**src/rtl/cache_fill_responder.sv**
```systemverilog
// Line-fill responder: fetches a cacheline from the SDRAM core as one linear burst and replays it critical-word-first.
// Fill strobe comes one cycle after the last read word (or after the write ack); commands are held until mem_ack.
module cache_fill_responder #(
   parameter int LINE_WORDS = 8,
   parameter int ADDR_W     = 32
) (
   input  logic              clk,
   input  logic              reset,
   input  logic              req,
   input  logic [ADDR_W-1:0] req_addr,
   input  logic              req_rw,
   input  logic [15:0]       req_wdata,
   output logic              fill,
   output logic [15:0]       fill_data,
   output logic              busy,
   output logic              mem_req,
   output logic [ADDR_W-1:0] mem_addr,
   output logic              mem_rw,
   output logic [15:0]       mem_wdata,
   input  logic              mem_ack,
   input  logic              mem_rvalid,
   input  logic [15:0]       mem_rdata
);

   localparam int                IW        = $clog2(LINE_WORDS);
   localparam logic [IW-1:0]     LAST      = IW'(LINE_WORDS - 1);
   localparam logic [ADDR_W-1:0] LINE_MASK = ADDR_W'((1 << (IW + 1)) - 1);

   typedef enum logic [2:0] {
      S_IDLE,
      S_RD_CMD,
      S_RD_COLLECT,
      S_EMIT,
      S_WR_CMD,
      S_WR_DONE,
      S_RELEASE
   } state_t;

   state_t            r_state;
   state_t            w_next;
   logic [ADDR_W-1:0] r_addr;
   logic [15:0]       r_wdata;
   logic [IW-1:0]     r_cnt;
   logic [IW-1:0]     r_k;
   logic [15:0]       r_line [LINE_WORDS];
   logic [IW-1:0]     w_crit;
   logic [IW-1:0]     w_idx;
   logic              w_capture;

   assign w_crit = r_addr[IW:1];
   assign w_idx  = w_crit + r_k;

   // A word arriving together with the command ack is the first word of the burst.
   assign w_capture = mem_rvalid &&
                      ((r_state == S_RD_CMD && mem_ack) || r_state == S_RD_COLLECT);

   always_ff @(posedge clk) begin
      if (!reset) begin
         r_state <= S_IDLE;
      end else begin
         r_state <= w_next;
      end
   end

   always_comb begin
      w_next = r_state;
      case (r_state)
         S_IDLE:       if (req) w_next = req_rw ? S_RD_CMD : S_WR_CMD;
         S_RD_CMD:     if (mem_ack) w_next = S_RD_COLLECT;
         S_RD_COLLECT: if (mem_rvalid && r_cnt == LAST) w_next = S_EMIT;
         S_EMIT:       if (r_k == LAST) w_next = S_RELEASE;
         S_WR_CMD:     if (mem_ack) w_next = S_WR_DONE;
         S_WR_DONE:    w_next = S_RELEASE;
         S_RELEASE:    if (!req) w_next = S_IDLE;
         default:      w_next = S_IDLE;
      endcase
   end

   always_comb begin
      fill      = 1'b0;
      fill_data = '0;
      busy      = (r_state != S_IDLE);
      mem_req   = 1'b0;
      mem_addr  = '0;
      mem_rw    = 1'b0;
      mem_wdata = '0;
      case (r_state)
         S_RD_CMD: begin
            mem_req  = 1'b1;
            mem_rw   = 1'b1;
            mem_addr = r_addr & ~LINE_MASK;
         end
         S_EMIT: begin
            fill      = (r_k == '0);
            fill_data = r_line[w_idx];
         end
         S_WR_CMD: begin
            mem_req   = 1'b1;
            mem_addr  = r_addr & ~ADDR_W'(1);
            mem_wdata = r_wdata;
         end
         S_WR_DONE: fill = 1'b1;
         default: ;
      endcase
   end

   always_ff @(posedge clk) begin
      if (!reset) begin
         r_addr  <= '0;
         r_wdata <= '0;
         r_cnt   <= '0;
         r_k     <= '0;
      end else begin
         case (r_state)
            S_IDLE: begin
               if (req) begin
                  r_addr  <= req_addr;
                  r_wdata <= req_wdata;
                  r_cnt   <= '0;
                  r_k     <= '0;
               end
            end
            S_RD_CMD, S_RD_COLLECT: if (w_capture) r_cnt <= r_cnt + 1'b1;
            S_EMIT:                 r_k <= r_k + 1'b1;
            default: ;
         endcase
      end
   end

   // Line storage carries no reset; a discarded partial line is simply overwritten.
   always_ff @(posedge clk) begin
      if (reset && w_capture) begin
         r_line[r_cnt] <= mem_rdata;
      end
   end

endmodule
```
**config.mk**
```make
export PLATFORM = ihp-sg13g2
export DESIGN_NAME = cache_fill_responder
export DESIGN_NICKNAME = d
export VERILOG_FILES = /design/src/rtl/cache_fill_responder.sv
export SDC_FILE = /design/constraint.sdc
export NUM_CORES = 1
export LEC_CHECK = 0
export ABC_AREA = 1
export BUFFER_PORTS_ARGS = -buffer_cell sg13g2_buf_2
export CAP_MARGIN = 5
export CORE_UTILIZATION = 35
export CTS_BUF_LIST = sg13g2_buf_2 sg13g2_buf_4 sg13g2_buf_8
export DETAILED_ROUTE_END_ITERATION = 7
export GPL_TIMING_DRIVEN = 0
export SYNTH_ARGS = -nofsm -noshare
export SYNTH_HDL_FRONTEND = slang
export SYNTH_SLANG_ARGS = --single-unit
```
**constraint.sdc**
```tcl
create_clock -name clk -period 1.5 [get_ports clk]
set_input_delay 0.3 -clock clk [delete_from_list [all_inputs] [get_ports clk]]
set_output_delay 0.3 -clock clk [all_outputs]
set_load 0.03 [all_outputs]
```
== Word level (Yosys, flattened, before mapping) ==
Memory sizes are Yosys's and may differ from the RTL's.
Cells that the tools add are included.
Word-level totals
  flip-flop bits (word level): 57
  memory bits (writable): 128
  bits of input ports: 70
  output and inout bits: 68
  word-level logic and storage cells: 60
  memories kept: 1
Memory list
  r_line: depth 8, bits a word 16, rd ports 1, clocked after memory_dff 0, wr ports 1, RTL line 45  | logic [15:0] r_line [LINE_WORDS];
Cells by class
  add/sub/neg operators: 3
  equal/unequal tests: 15
  muxes and demuxes: 20
  reductions and logical operators: 16
Operator list (number)
  32-bit case mux with 2 select lines: 1
  16-bit 2-to-1 mux: 2
  3-bit 2-to-1 mux: 9
  3-bit case mux with 7 select lines: 1
  3-bit equality test (second input constant): 5
  2-bit inequality test (second input constant): 6
  3-bit case mux with 2 select lines: 2
  3-bit by 1-bit adder with 3-bit output (second input constant): 2
  3-bit by 2-bit equality test with 1-bit output (second input constant): 2
  3-bit zero test: 2
  6-bit AND reduction: 1
  1-bit logical AND: 4
  1-bit 2-to-1 mux: 4
  2-bit AND reduction: 2
  2-bit nonzero test: 2
  2-bit OR reduction: 2
  3-bit adder: 1
  3-bit by 1-bit equality test with 1-bit output (second input constant): 1
  3-bit AND reduction: 1
  3-bit nonzero test: 1
  2-bit by 1-bit inequality test with 1-bit output (second input constant): 1
  1-bit case mux with 2 select lines: 1
  1-bit logical OR: 1

== Logic depth before layout (Yosys ltp) ==
Gate-level depths: netlist of the first run.
  word-level depth: 7
  gate-level depth with buffers: 13
  gate-level depth less buffers: 10

== Worst setup path after synthesis of the first run ==
No wires, ideal clock.
  path type: flip-flop to output port
  from: register r_state[0]
  to: output port mem_addr[11]
  arrival time: 1.273 ns
  required time: 1.200 ns
  setup slack: -0.073 ns
  cell stages (with the launch flop): 9
  cell sequence: dfrbpq_1 > buf_4 > inv_4 > nor3_2 > inv_1 > nand2_1 > inv_1 > buf_1 > nor2_1
On the way
  longest elaborated chain between the ends: 2
RTL lines
  from (decl): RTL line 39  | state_t r_state;
  from (signal assigned): RTL line 61  | r_state <= w_next;
  3-bit equality test or 3-bit by 1-bit equality test with 1-bit output (tied branches): RTL line 87  | case (r_state)
  32-bit case mux with 2 select lines *: RTL line 87
  to (decl): RTL line 17  | output logic [ADDR_W-1:0] mem_addr,
Every way passes the cells marked *; elsewhere a longest branch is shown, timed or not.

== Worst setup path in the final report of the first run ==
  from: register r_k[2]
  to: output port fill_data[14]
On the way
  longest elaborated chain between the ends: 3
RTL lines
  from (decl): RTL line 44  | logic [IW-1:0] r_k;
  from (signal assigned): RTL line 124  | S_EMIT: r_k <= r_k + 1'b1;
  3-bit adder: RTL line 51  | assign w_idx = w_crit + r_k;
  memory read 8 x 16 bit
  16-bit 2-to-1 mux: RTL line 87
  to (decl): RTL line 14  | output logic [15:0] fill_data,
No other way between the ends.

==> reports/summary.md, run 1 <==
- run status: finished with violations
- failing checks: max-fanout violations, negative setup slack
- data arrival at the endpoint of the critical path: 1.71 ns
- starting density of the core: 0.3571
- core outline area: 0.04706 sq mm
- Metal3 WL post-DR: 18,040 um
- fin area: 0.02539 sq mm
- Commonest cells post-synth: dfrbpq_1, o21ai_1, nand2_1, nand3_1, nand2b_1
- Cell Pwr Density: 683.0 mW/mm^2
- clock tree from TritonCTS: built
- worst setup slack for register-to-register paths: -0.08 ns
- clock latency reported for the late side of the worst-skew pair: 0.31 ns
- unrepaired setup endpoints after global routing: yes
- max-fanout violation count: 1
- initial antenna violation count: 0
- Overflow after GRT: 0
- number of standard cells after synthesis: 1,108
- Worst Reg-to-Reg Cells: 14
- Area Overhead vs Synth: 51.09%
- number of instances on the worst hold path: 3
- type of element launching the critical path: register
- Total Die Area: 0.06458 sq mm
- top routing layer in use: Metal5
- WL Metal2: 25,780 um
- clock sink count: 184
- aggregate negative setup slack: -10.56 ns
- worst hold margin: 0.1958 ns
- Max Clock Skew: 0.006266 ns
- mean instance size in the synthesized netlist: 15.17 sq um
- Worst-Margin Slew: 0.3012 ns
- pin count of the biggest net entering global routing: 17
- Worst EP required: 1.20 ns
- via count of the routed design: 9,166
- residual DRC count: 0
- Hold Fails Final Rpt: 0
- maximum clock frequency: 0.4967 GHz
- Finish-stage setup viols: 97
- sequential-to-total area share from yosys stat: 0.5364
- via count of the first global-routing pass: 8,765
- number of buffers on the longest clock path: 3
- total I/O pin count: 138
- fraction of synthesized cell area taken by the top area cell type: 0.5364
- placer congestion estimate: 0.4531
- count of H-tree levels built during CTS: 5
- synthesized flop and latch total: 184
- Worst Slack Setup Final: -0.5131 ns
- Die X-Extent: 254.1 um
- Antenna Diode Count: 0
- max_cap viols: 0
- total routed wirelength: 46,360 um
- number of buffers inserted during clock tree synthesis: 49
- PortBufs: 134
- critical path class: reg2out
- maximum fanout count along the critical path: 8
- Max Transition Viols Final: 0
- Clk Tree Root Cell: buf_8
- standard cell area after detailed placement: 0.01984 sq mm
- Detailed Route Iter0 Violations: 682
- via-per-instance ratio: 5.630
- tap cell count: 0
- share of final-layout standard cells stronger than drive strength 1: 0.2924
- remaining antenna violation count after routing: 0
- net count reported at finish: 1,692
- most used flip-flop cell after synthesis: dfrbpq_1
- HPWL after detailed placement: 33,160 um
- routed wire length on Metal4: 2542 um
- DR pass1 iterations: 5
- sort of element at the end of the critical path: output port
- overall global routing resource usage: 0.08942
- highest ir drop seen on vdd: 21,340 uV
- die height: 254.1 um
- Final Cycle Share: 1.342
- area of the mapped netlist: 0.01680 sq mm
- wire length of the first global-routing pass: 65,240 um
- post-route total power: 17,340 uW
- synth warn: 1
- post-DR wirelength/cell: 28.48 um
- hold crit path type: in2reg
- biggest area contributors in the synthesized netlist: dfrbpq_1, o21ai_1, nand2_1
- clock slew at the register clock pins of the worst setup and hold paths: 0.03 ns
- leakage power: 1.588 uW
- number of distinct library cells after synthesis: 22
- FP Rows: 57
- Yosys top cell by area: dfrbpq_1
- minimum clock period after layout: 2.013 ns
- most frequently used cell type in the post-synthesis netlist: dfrbpq_1
- worst slew margin relative to its limit: 0.8799
==> repair_timing <==
action                                  4_1_cts  5_1_grt
hold buffers                                  0        0
pin swaps                                    24       20
gates resized for setup                     327      225
setup buffers                                46       48
endpoints found under the setup margin      197      208
==> cell usage in the layout (no fill, tap or decap) <==
| cell type | instances |
|---|---|
| buf_2 | 103 |
| dfrbpq_2 | 9 |
| nand2b_1 | 115 |
| nand3_1 | 121 |
| nand3b_1 | 1 |
| nor3_1 | 5 |
| nor2b_2 | 11 |
| inv_1 | 103 |
| nand2_1 | 111 |
| dfrbpq_1 | 175 |
| xnor2_1 | 2 |
| nor2_1 | 9 |
| inv_4 | 4 |
| buf_1 | 73 |
| inv_2 | 5 |
| a21oi_2 | 2 |
| buf_4 | 29 |
| nor2_2 | 48 |
| nor2b_1 | 7 |
| nor3_2 | 1 |
| nand2_2 | 64 |
| tiehi | 184 |
| buf_16 | 45 |
| a21oi_1 | 61 |
| xor2_1 | 1 |
| tielo | 1 |
| buf_8 | 155 |
| o21ai_1 | 183 |
==> worst max-delay path, stage by stage (launching register included) <==
cell,delay (ns)
dfrbpq_2,0.19
xnor2_1,0.12
buf_2,0.10
nand2_1,0.05
nand2_2,0.08
buf_8,0.10
buf_16,0.07
buf_16,0.07
buf_16,0.07
nand2b_1,0.04
nand3_1,0.12
nand3_1,0.11
nor2b_2,0.17
buf_8,0.11
==> layout make-up <==
class / instances / area [sq um]
Fill cell: 2506 / 21670
Timing Repair Buffer: 287 / 5162
Tie cell: 185 / 1343
Inverter: 104 / 596.9
Clock inverter: 8 / 43.55
Sequential cell: 184 / 9030
Clock buffer: 49 / 1156
Buffer: 69 / 1265
Multi-Input combinational cell: 742 / 6795
==> kinds of logic after synthesis <==
family / synth area share
xor gates and xnor gates: 0.002591
buffers and inverters: 0.08281
other: 0.0008637
and+or+nand+nor: 0.2445
AOI/OAI and AO/OA: 0.1328
DFF: 0.5364
==> per-stage QoR <==
| step | util | cells | setup slack (ns) |
|---|---|---|---|
| final | 0.5396 | 1628 | -0.5131 |
| after CTS | 0.4976 | 1594 | -0.4576 |
| after floorplan | - | 1291 | -0.07294 |
| after detailed placement | 0.4217 | 1493 | -0.7775 |
| after global placement | 0.4112 | 1425 | -0.3506 |
| after global routing | 0.5396 | 1628 | -0.6536 |
==> power breakdown <==
part           internal [uW]  switching (uW)
Clock                   2410            1500
Combinational           2740            2740
Sequential              7710             232
Total                  12900            4480
==> worst paths after layout <==
check / from / end
max: r_k[2] / fill_data[14]
min: req_wdata[2] / r_wdata[2]
max reg2reg: r_state[2] / r_line[4][1]
min reg2reg: r_line[6][5] / r_line[6][5]
==> registers in the layout (all words and copies together), names as in the netlist <==
register  flops
r_addr       31
r_k           3
r_cnt         3
r_wdata      16
r_state       3
r_line      128
==> routing by layer <==
metal	global-route usage	vias to the layer above
Metal1	-	4604
Metal2	0.2361	4227
Metal3	0.1300	333
Metal4	0.003219	2
Metal5	0	-
No activity file was read; power rests on OpenSTA's default activity.
==> inputs of run 2 (changes only) <==
--- a/config.mk
+++ b/config.mk
@@ -12,6 +12,7 @@
 export CTS_BUF_LIST = sg13g2_buf_2 sg13g2_buf_4 sg13g2_buf_8
 export DETAILED_ROUTE_END_ITERATION = 7
 export GPL_TIMING_DRIVEN = 0
+export PLACE_DENSITY = 0.62
 export SYNTH_ARGS = -nofsm -noshare
 export SYNTH_HDL_FRONTEND = slang
 export SYNTH_SLANG_ARGS = --single-unit
==> reports/summary.md, run 2 (synthesized netlist as in run 1, its figures left out) <==
- HPWL after detailed placement: 33,580 um, was 33,160 um
- Overflow after GRT: 0, unchanged
- via count of the routed design: 9,139, was 9,166
- net count reported at finish: 1,695, was 1,692
- max-fanout violation count: 1, unchanged
- Finish-stage setup viols: 149, was 97
- placer congestion estimate: 0.4675, was 0.4531
- initial antenna violation count: 0, unchanged
- via-per-instance ratio: 5.603, was 5.630
- total I/O pin count: 138, unchanged
- register area: 0.009019 sq mm, was 0.009030 sq mm
- Finished Layout Cells: 1,631, was 1,628
- remaining antenna violation count after routing: 0, unchanged
- overall global routing resource usage: 0.09020, was 0.08942
- FP Rows: 57, unchanged
- sort of element at the end of the critical path: output port, unchanged
- post-DR wirelength/cell: 28.59 um, was 28.48 um
- Worst-Margin Slew: 0.2687 ns, was 0.3012 ns
- Total Die Area: 0.06458 sq mm, unchanged
- clock tree from TritonCTS: built, unchanged
- worst-path cell with the longest stage delay: dfrbpq_2, unchanged
- tap cell count: 0, unchanged
- Max Transition Viols Final: 0, unchanged
- max_cap viols: 0, unchanged
- worst slew margin relative to its limit: 0.8928, was 0.8799
- run status: finished with violations, unchanged
- routed wire length on Metal4: 2331 um, was 2542 um
- clock latency reported for the late side of the worst-skew pair: 0.31 ns, about the same
- cell mode on critical path: buf_16, unchanged
- hold crit path type: in2reg, unchanged
- Cell Pwr Density: 684.8 mW/mm^2, was 683.0 mW/mm^2
- critical path class: reg2out, unchanged
- Detailed Route Iter0 Violations: 549, was 682
- die height: 254.1 um, unchanged
- count of H-tree levels built during CTS: 5, unchanged
- most frequent cells in the layout: tiehi, o21ai_1, dfrbpq_1, unchanged
- register ranked first by flip-flop count: r_line, unchanged
- type of element launching the critical path: register, unchanged
- biggest registers after layout: r_line (128), r_addr (31), r_wdata (16), unchanged
- worst path cell trace: xnor2_1, buf_2, nand2_2, nand2_2, buf_8, buf_16, buf_16, buf_16, buf_1, nand2b_1, nand3_1, nand3_1, nor2b_1, buf_2, was xnor2_1, buf_2, nand2_1, nand2_2, buf_8, buf_16, buf_16, buf_16, nand2b_1, nand3_1, nand3_1, nor2b_2, buf_8
- clock sink count: 184, unchanged
- unrepaired setup endpoints after global routing: yes, unchanged
- share of final-layout standard cells stronger than drive strength 1: 0.2692, was 0.2924
- highest ir drop seen on vdd: 8133 uV, was 21,340 uV
- Antenna Diode Count: 0, unchanged
- minimum clock period after layout: 2.006 ns, was 2.013 ns
- total routed wirelength: 46,620 um, was 46,360 um
- Die X-Extent: 254.1 um, unchanged
- failing checks: max-fanout violations, negative setup slack, unchanged
- Clk Tree Root Cell: buf_8, unchanged
- post-route total power: 17,130 uW, was 17,340 uW
- Area Overhead vs Synth: 48.86%, was 51.09%
- Worst EP required: 1.20 ns, about the same
- placed cell count: 1,493, unchanged
- maximum clock frequency: 0.4984 GHz, was 0.4967 GHz
- Worst Slack Setup Final: -0.5065 ns, was -0.5131 ns
- residual DRC count: 0, unchanged
- hold bufs inserted after CTS: 0, unchanged
- combined area of the multi-input logic cells: 0.006701 sq mm, was 0.006795 sq mm
- starting density of the core: 0.3571, unchanged
- clock slew at the register clock pins of the worst setup and hold paths: 0.03 ns, about the same
- number of inserted filler cells in the final layout: 2,630, was 2,506
- leakage power: 1.575 uW, was 1.588 uW
- wire length of the first global-routing pass: 65,610 um, was 65,240 um
- most frequent standard cell in the layout excluding fill and tap cells: tiehi, unchanged
- WL Metal2: 25,260 um, was 25,780 um
- number of buffers on the longest clock path: 3, unchanged
- Final Cycle Share: 1.338, was 1.342
- via count of the first global-routing pass: 8,713, was 8,765
- Metal3 WL post-DR: 19,020 um, was 18,040 um
- worst stage delay on the critical path: 0.19 ns, about the same
- Hold Fails Final Rpt: 0, unchanged
- number of buffers inserted during clock tree synthesis: 49, unchanged
- Max Clock Skew: 0.01096 ns, was 0.006266 ns
- PortBufs: 134, unchanged
- maximum fanout count along the critical path: 7, was 8
- pin count of the biggest net entering global routing: 17, unchanged
- DR pass1 iterations: 5, unchanged
- setup slack after placement: -0.8388 ns, was -0.7775 ns
- Largest register FFs: 128, unchanged
- data arrival at the endpoint of the critical path: 1.71 ns, about the same
- core outline area: 0.04706 sq mm, unchanged
## run 2: changes by cell type in the layout (fill, tap and decap cells not counted), moves of 8 or more
cell / previous run / this run
buf_1: 73 / 82
buf_8: 155 / 139
nand2_2: 64 / 45
nor2_1: 9 / 17
nand2_1: 111 / 130
buf_2: 103 / 116
nor2_2: 48 / 40
## run 2: final cells by class
type | instances | share of cell area
sequential | 184 | 0.3606
timing repair buffer | 288 | 0.1937
clock inverter | 8 | 0.001741
inverter | 104 | 0.02379
buffer | 71 | 0.05251
clock buffer | 49 | 0.04620
tie | 185 | 0.05367
multi-input combinational | 742 | 0.2679
## run 2: worst max-delay path: cells and delay by family (launching register included)
family / cells / cell delay, ns
buffers and inverters: 7 / 0.64
AND/OR/NAND/NOR: 6 / 0.44
flip-flops: 1 / 0.19
XOR/XNOR: 1 / 0.13
## run 2: worst paths after layout
kind                      start            end  slack [ns]  cells past startpoint
hold / removal     req_addr[12]     r_addr[12]        0.20                      3
setup reg to reg     r_state[2]   r_line[4][0]       -0.12                     16
hold reg to reg   r_line[2][12]  r_line[2][12]        0.28                      2
setup / recovery         r_k[2]   fill_data[6]       -0.51                     14
## run 2: metal layers
layer   GRT usage  part of all wire  vias up
Metal2     0.2306              0.54     4187
Metal4   0.005097             0.050        6
Metal3     0.1356              0.41      352
Metal1          -                 -     4594
Metal5          0           0.00036        -
## run 2: repair_timing
| action | CTS | global route |
|---|---|---|
| endpoints found under the hold margin | 0 | 0 |
| resized for setup | 295 | 191 |
| setup buffers | 52 | 41 |
| pin swaps | 23 | 33 |
| endpoints found under the setup margin | 199 | 211 |
## run 2: per-stage QoR
step / utilization / setup TNS [ns] / hold WS, ns / cell area, sq um
after floorplan: - / -1.459 / 0.2654 / 18130
after global placement: 0.4112 / -5.723 / 0.2744 / 19350
after detailed placement: 0.4217 / -33.06 / 0.2796 / 19840
after CTS: 0.4973 / -9.679 / 0.1888 / 23400
after global routing: 0.5316 / -31.18 / 0.1793 / 25020
final: 0.5316 / -14.65 / 0.2031 / 25020
## run 2: report_power, final
part / internal (uW) / total (uW) / switching [uW]
combinational: 2640 / 5340 / 2700
sequential: 7700 / 7900 / 195
clock: 2410 / 3900 / 1480
total: 12700 / 17100 / 4380
==> inputs of run 3 (changes only) <==
--- a/config.mk
+++ b/config.mk
@@ -13,6 +13,7 @@
 export DETAILED_ROUTE_END_ITERATION = 7
 export GPL_TIMING_DRIVEN = 0
 export PLACE_DENSITY = 0.62
+export SKIP_CTS_REPAIR_TIMING = 1
 export SYNTH_ARGS = -nofsm -noshare
 export SYNTH_HDL_FRONTEND = slang
 export SYNTH_SLANG_ARGS = --single-unit
==> reports/summary.md, run 3 (synthesized netlist as in run 1, its figures left out) <==
- Clk Tree Root Cell: buf_8, unchanged
- post-DR wirelength/cell: 27.63 um, was 28.59 um
- total routed wirelength: 44,450 um, was 46,620 um
- Hold Fails Final Rpt: 0, unchanged
- HPWL after detailed placement: 33,580 um, unchanged
- failing checks: max-fanout violations, negative setup slack, unchanged
- Final Cycle Share: 1.373, was 1.338
- number of buffers inserted during clock tree synthesis: 49, unchanged
- clock latency reported for the late side of the worst-skew pair: 0.31 ns, about the same
- Cell Pwr Density: 695.3 mW/mm^2, was 684.8 mW/mm^2
- combined area of the multi-input logic cells: 0.006603 sq mm, was 0.006701 sq mm
- minimum clock period after layout: 2.060 ns, was 2.006 ns
- Die X-Extent: 254.1 um, unchanged
- Antenna Diode Count: 0, unchanged
- worst hold margin: 0.2059 ns, was 0.2031 ns
- register ranked first by flip-flop count: r_line, unchanged
- clock tree from TritonCTS: built, unchanged
- maximum clock frequency: 0.4854 GHz, was 0.4984 GHz
- type of element launching the critical path: register, unchanged
- wire length of the first global-routing pass: 62,670 um, was 65,610 um
- critical path class: reg2out, unchanged
- data arrival at the endpoint of the critical path: 1.76 ns, was 1.71 ns
- share of final-layout standard cells stronger than drive strength 1: 0.2474, was 0.2692
- unrepaired setup endpoints after global routing: yes, unchanged
- part of the total power dissipated in the clock network: 0.234, was 0.227
- placer congestion estimate: 0.4675, unchanged
- core outline area: 0.04706 sq mm, unchanged
- worst slew margin relative to its limit: 0.8876, was 0.8928
- via count of the first global-routing pass: 8,411, was 8,713
- run status: finished with violations, unchanged
- cell-internal power: 12,340 uW, was 12,750 uW
- leakage power: 1.611 uW, was 1.575 uW
- overall global routing resource usage: 0.08652, was 0.09020
- starting density of the core: 0.3571, unchanged
- PortBufs: 134, unchanged
- Overflow after GRT: 0, unchanged
- Largest register FFs: 128, unchanged
- net switching power: 4172 uW, was 4382 uW
- most frequent cells in the layout: tiehi, o21ai_1, dfrbpq_1, unchanged
- biggest registers after layout: r_line (128), r_addr (31), r_wdata (16), unchanged
- sort of element at the end of the critical path: output port, unchanged
- pin count of the biggest net entering global routing: 17, unchanged
- proportion of total power due to net switching: 0.2526, was 0.2558
- sequential share of power: 0.478, was 0.461
- Worst EP required: 1.20 ns, about the same
- via count of the routed design: 8,796, was 9,139
- die height: 254.1 um, unchanged
- clock sink count: 184, unchanged
- FP Rows: 57, unchanged
- register area: 0.009019 sq mm, unchanged
- total I/O pin count: 138, unchanged
- tap cell count: 0, unchanged
- Max Transition Viols Final: 0, unchanged
- most frequent standard cell in the layout excluding fill and tap cells: tiehi, unchanged
- Worst Slack Setup Final: -0.5602 ns, was -0.5065 ns
- count of H-tree levels built during CTS: 5, unchanged
- highest ir drop seen on vdd: 11,150 uV, was 8133 uV
- via-per-instance ratio: 5.467, was 5.603
- maximum fanout count along the critical path: 8, was 7
- initial antenna violation count: 0, unchanged
- clock slew at the register clock pins of the worst setup and hold paths: 0.03 ns, about the same
- net count reported at finish: 1,673, was 1,695
- Worst-Margin Slew: 0.2819 ns, was 0.2687 ns
- DR pass1 iterations: 4, was 5
- hold crit path type: in2reg, unchanged
- remaining antenna violation count after routing: 0, unchanged
- number of buffers on the longest clock path: 3, unchanged
- Total Die Area: 0.06458 sq mm, unchanged
- residual DRC count: 0, unchanged
- max_cap viols: 0, unchanged
- max-fanout violation count: 1, unchanged
- number of inserted filler cells in the final layout: 2,761, was 2,630
- Max Clock Skew: 0.01647 ns, was 0.01096 ns
- Area Overhead vs Synth: 41.33%, was 48.86%
- Finish-stage setup viols: 110, was 149
- Detailed Route Iter0 Violations: 488, was 549
- post-route total power: 16,510 uW, was 17,130 uW
- logic gate share of total power: 0.288, was 0.312
-- run 3: per-stage QoR --
| stage | area [sq um] | TNS, ns | utilization | std cells | setup WS [ns] |
|---|---|---|---|---|---|
| after floorplan | 18130 | -1.459 | - | 1291 | -0.07294 |
| after global placement | 19350 | -5.723 | 0.4112 | 1425 | -0.4318 |
| after detailed placement | 19840 | -33.06 | 0.4217 | 1493 | -0.8388 |
| after CTS | 21040 | -50.60 | 0.4472 | 1550 | -1.171 |
| after global routing | 23750 | -24.78 | 0.5047 | 1609 | -0.6720 |
| final | 23750 | -12.79 | 0.5047 | 1609 | -0.5602 |
-- run 3: routing by layer --
layer   vias to the layer above  GRT usage  wire length, um
Metal5                        -          0               97
Metal4                        6   0.002951             1994
Metal3                      263     0.1345            18600
Metal2                     3979     0.2175            23760
Metal1                     4548          -                -
-- run 3: cell type report --
cell class                      count  area share
Buffer                             75     0.04889
Clock buffer                       49     0.04866
Clock inverter                      8    0.001833
Inverter                          104     0.02513
Multi-Input combinational cell    742      0.2780
Sequential cell                   184      0.3798
Tie cell                          185     0.05653
Timing Repair Buffer              262      0.1612
-- run 3: final timing paths --
| path | start | end | slack, ns | depth (start not counted) |
|---|---|---|---|---|
| max | r_k[1] | fill_data[14] | -0.56 | 12 |
| min | req_wdata[0] | r_wdata[0] | 0.21 | 3 |
| max reg2reg | r_state[0] | r_line[0][13] | -0.10 | 13 |
| min reg2reg | r_line[2][12] | r_line[2][12] | 0.28 | 2 |
-- run 3: worst max-delay path, stage by stage, from the launching register on --
cell	delay (ns)
dfrbpq_1	0.23
nor2_1	0.08
o21ai_1	0.16
nand2_2	0.16
nand2_2	0.09
buf_16	0.10
buf_8	0.08
buf_16	0.07
nand2b_1	0.05
nand3_1	0.04
nand3_1	0.17
nor2b_2	0.15
buf_8	0.09
-- run 3: power groups by stage --
stage          combinational, uW  sequential [uW]  clock [uW]
2_1_floorplan               2410             7880           0
3_3_place_gp                3360             7920           0
3_5_place_dp                3620             7930           0
4_1_cts                     3630             7870        3910
5_1_grt                     5170             7930        4130
6_report                    4760             7890        3870
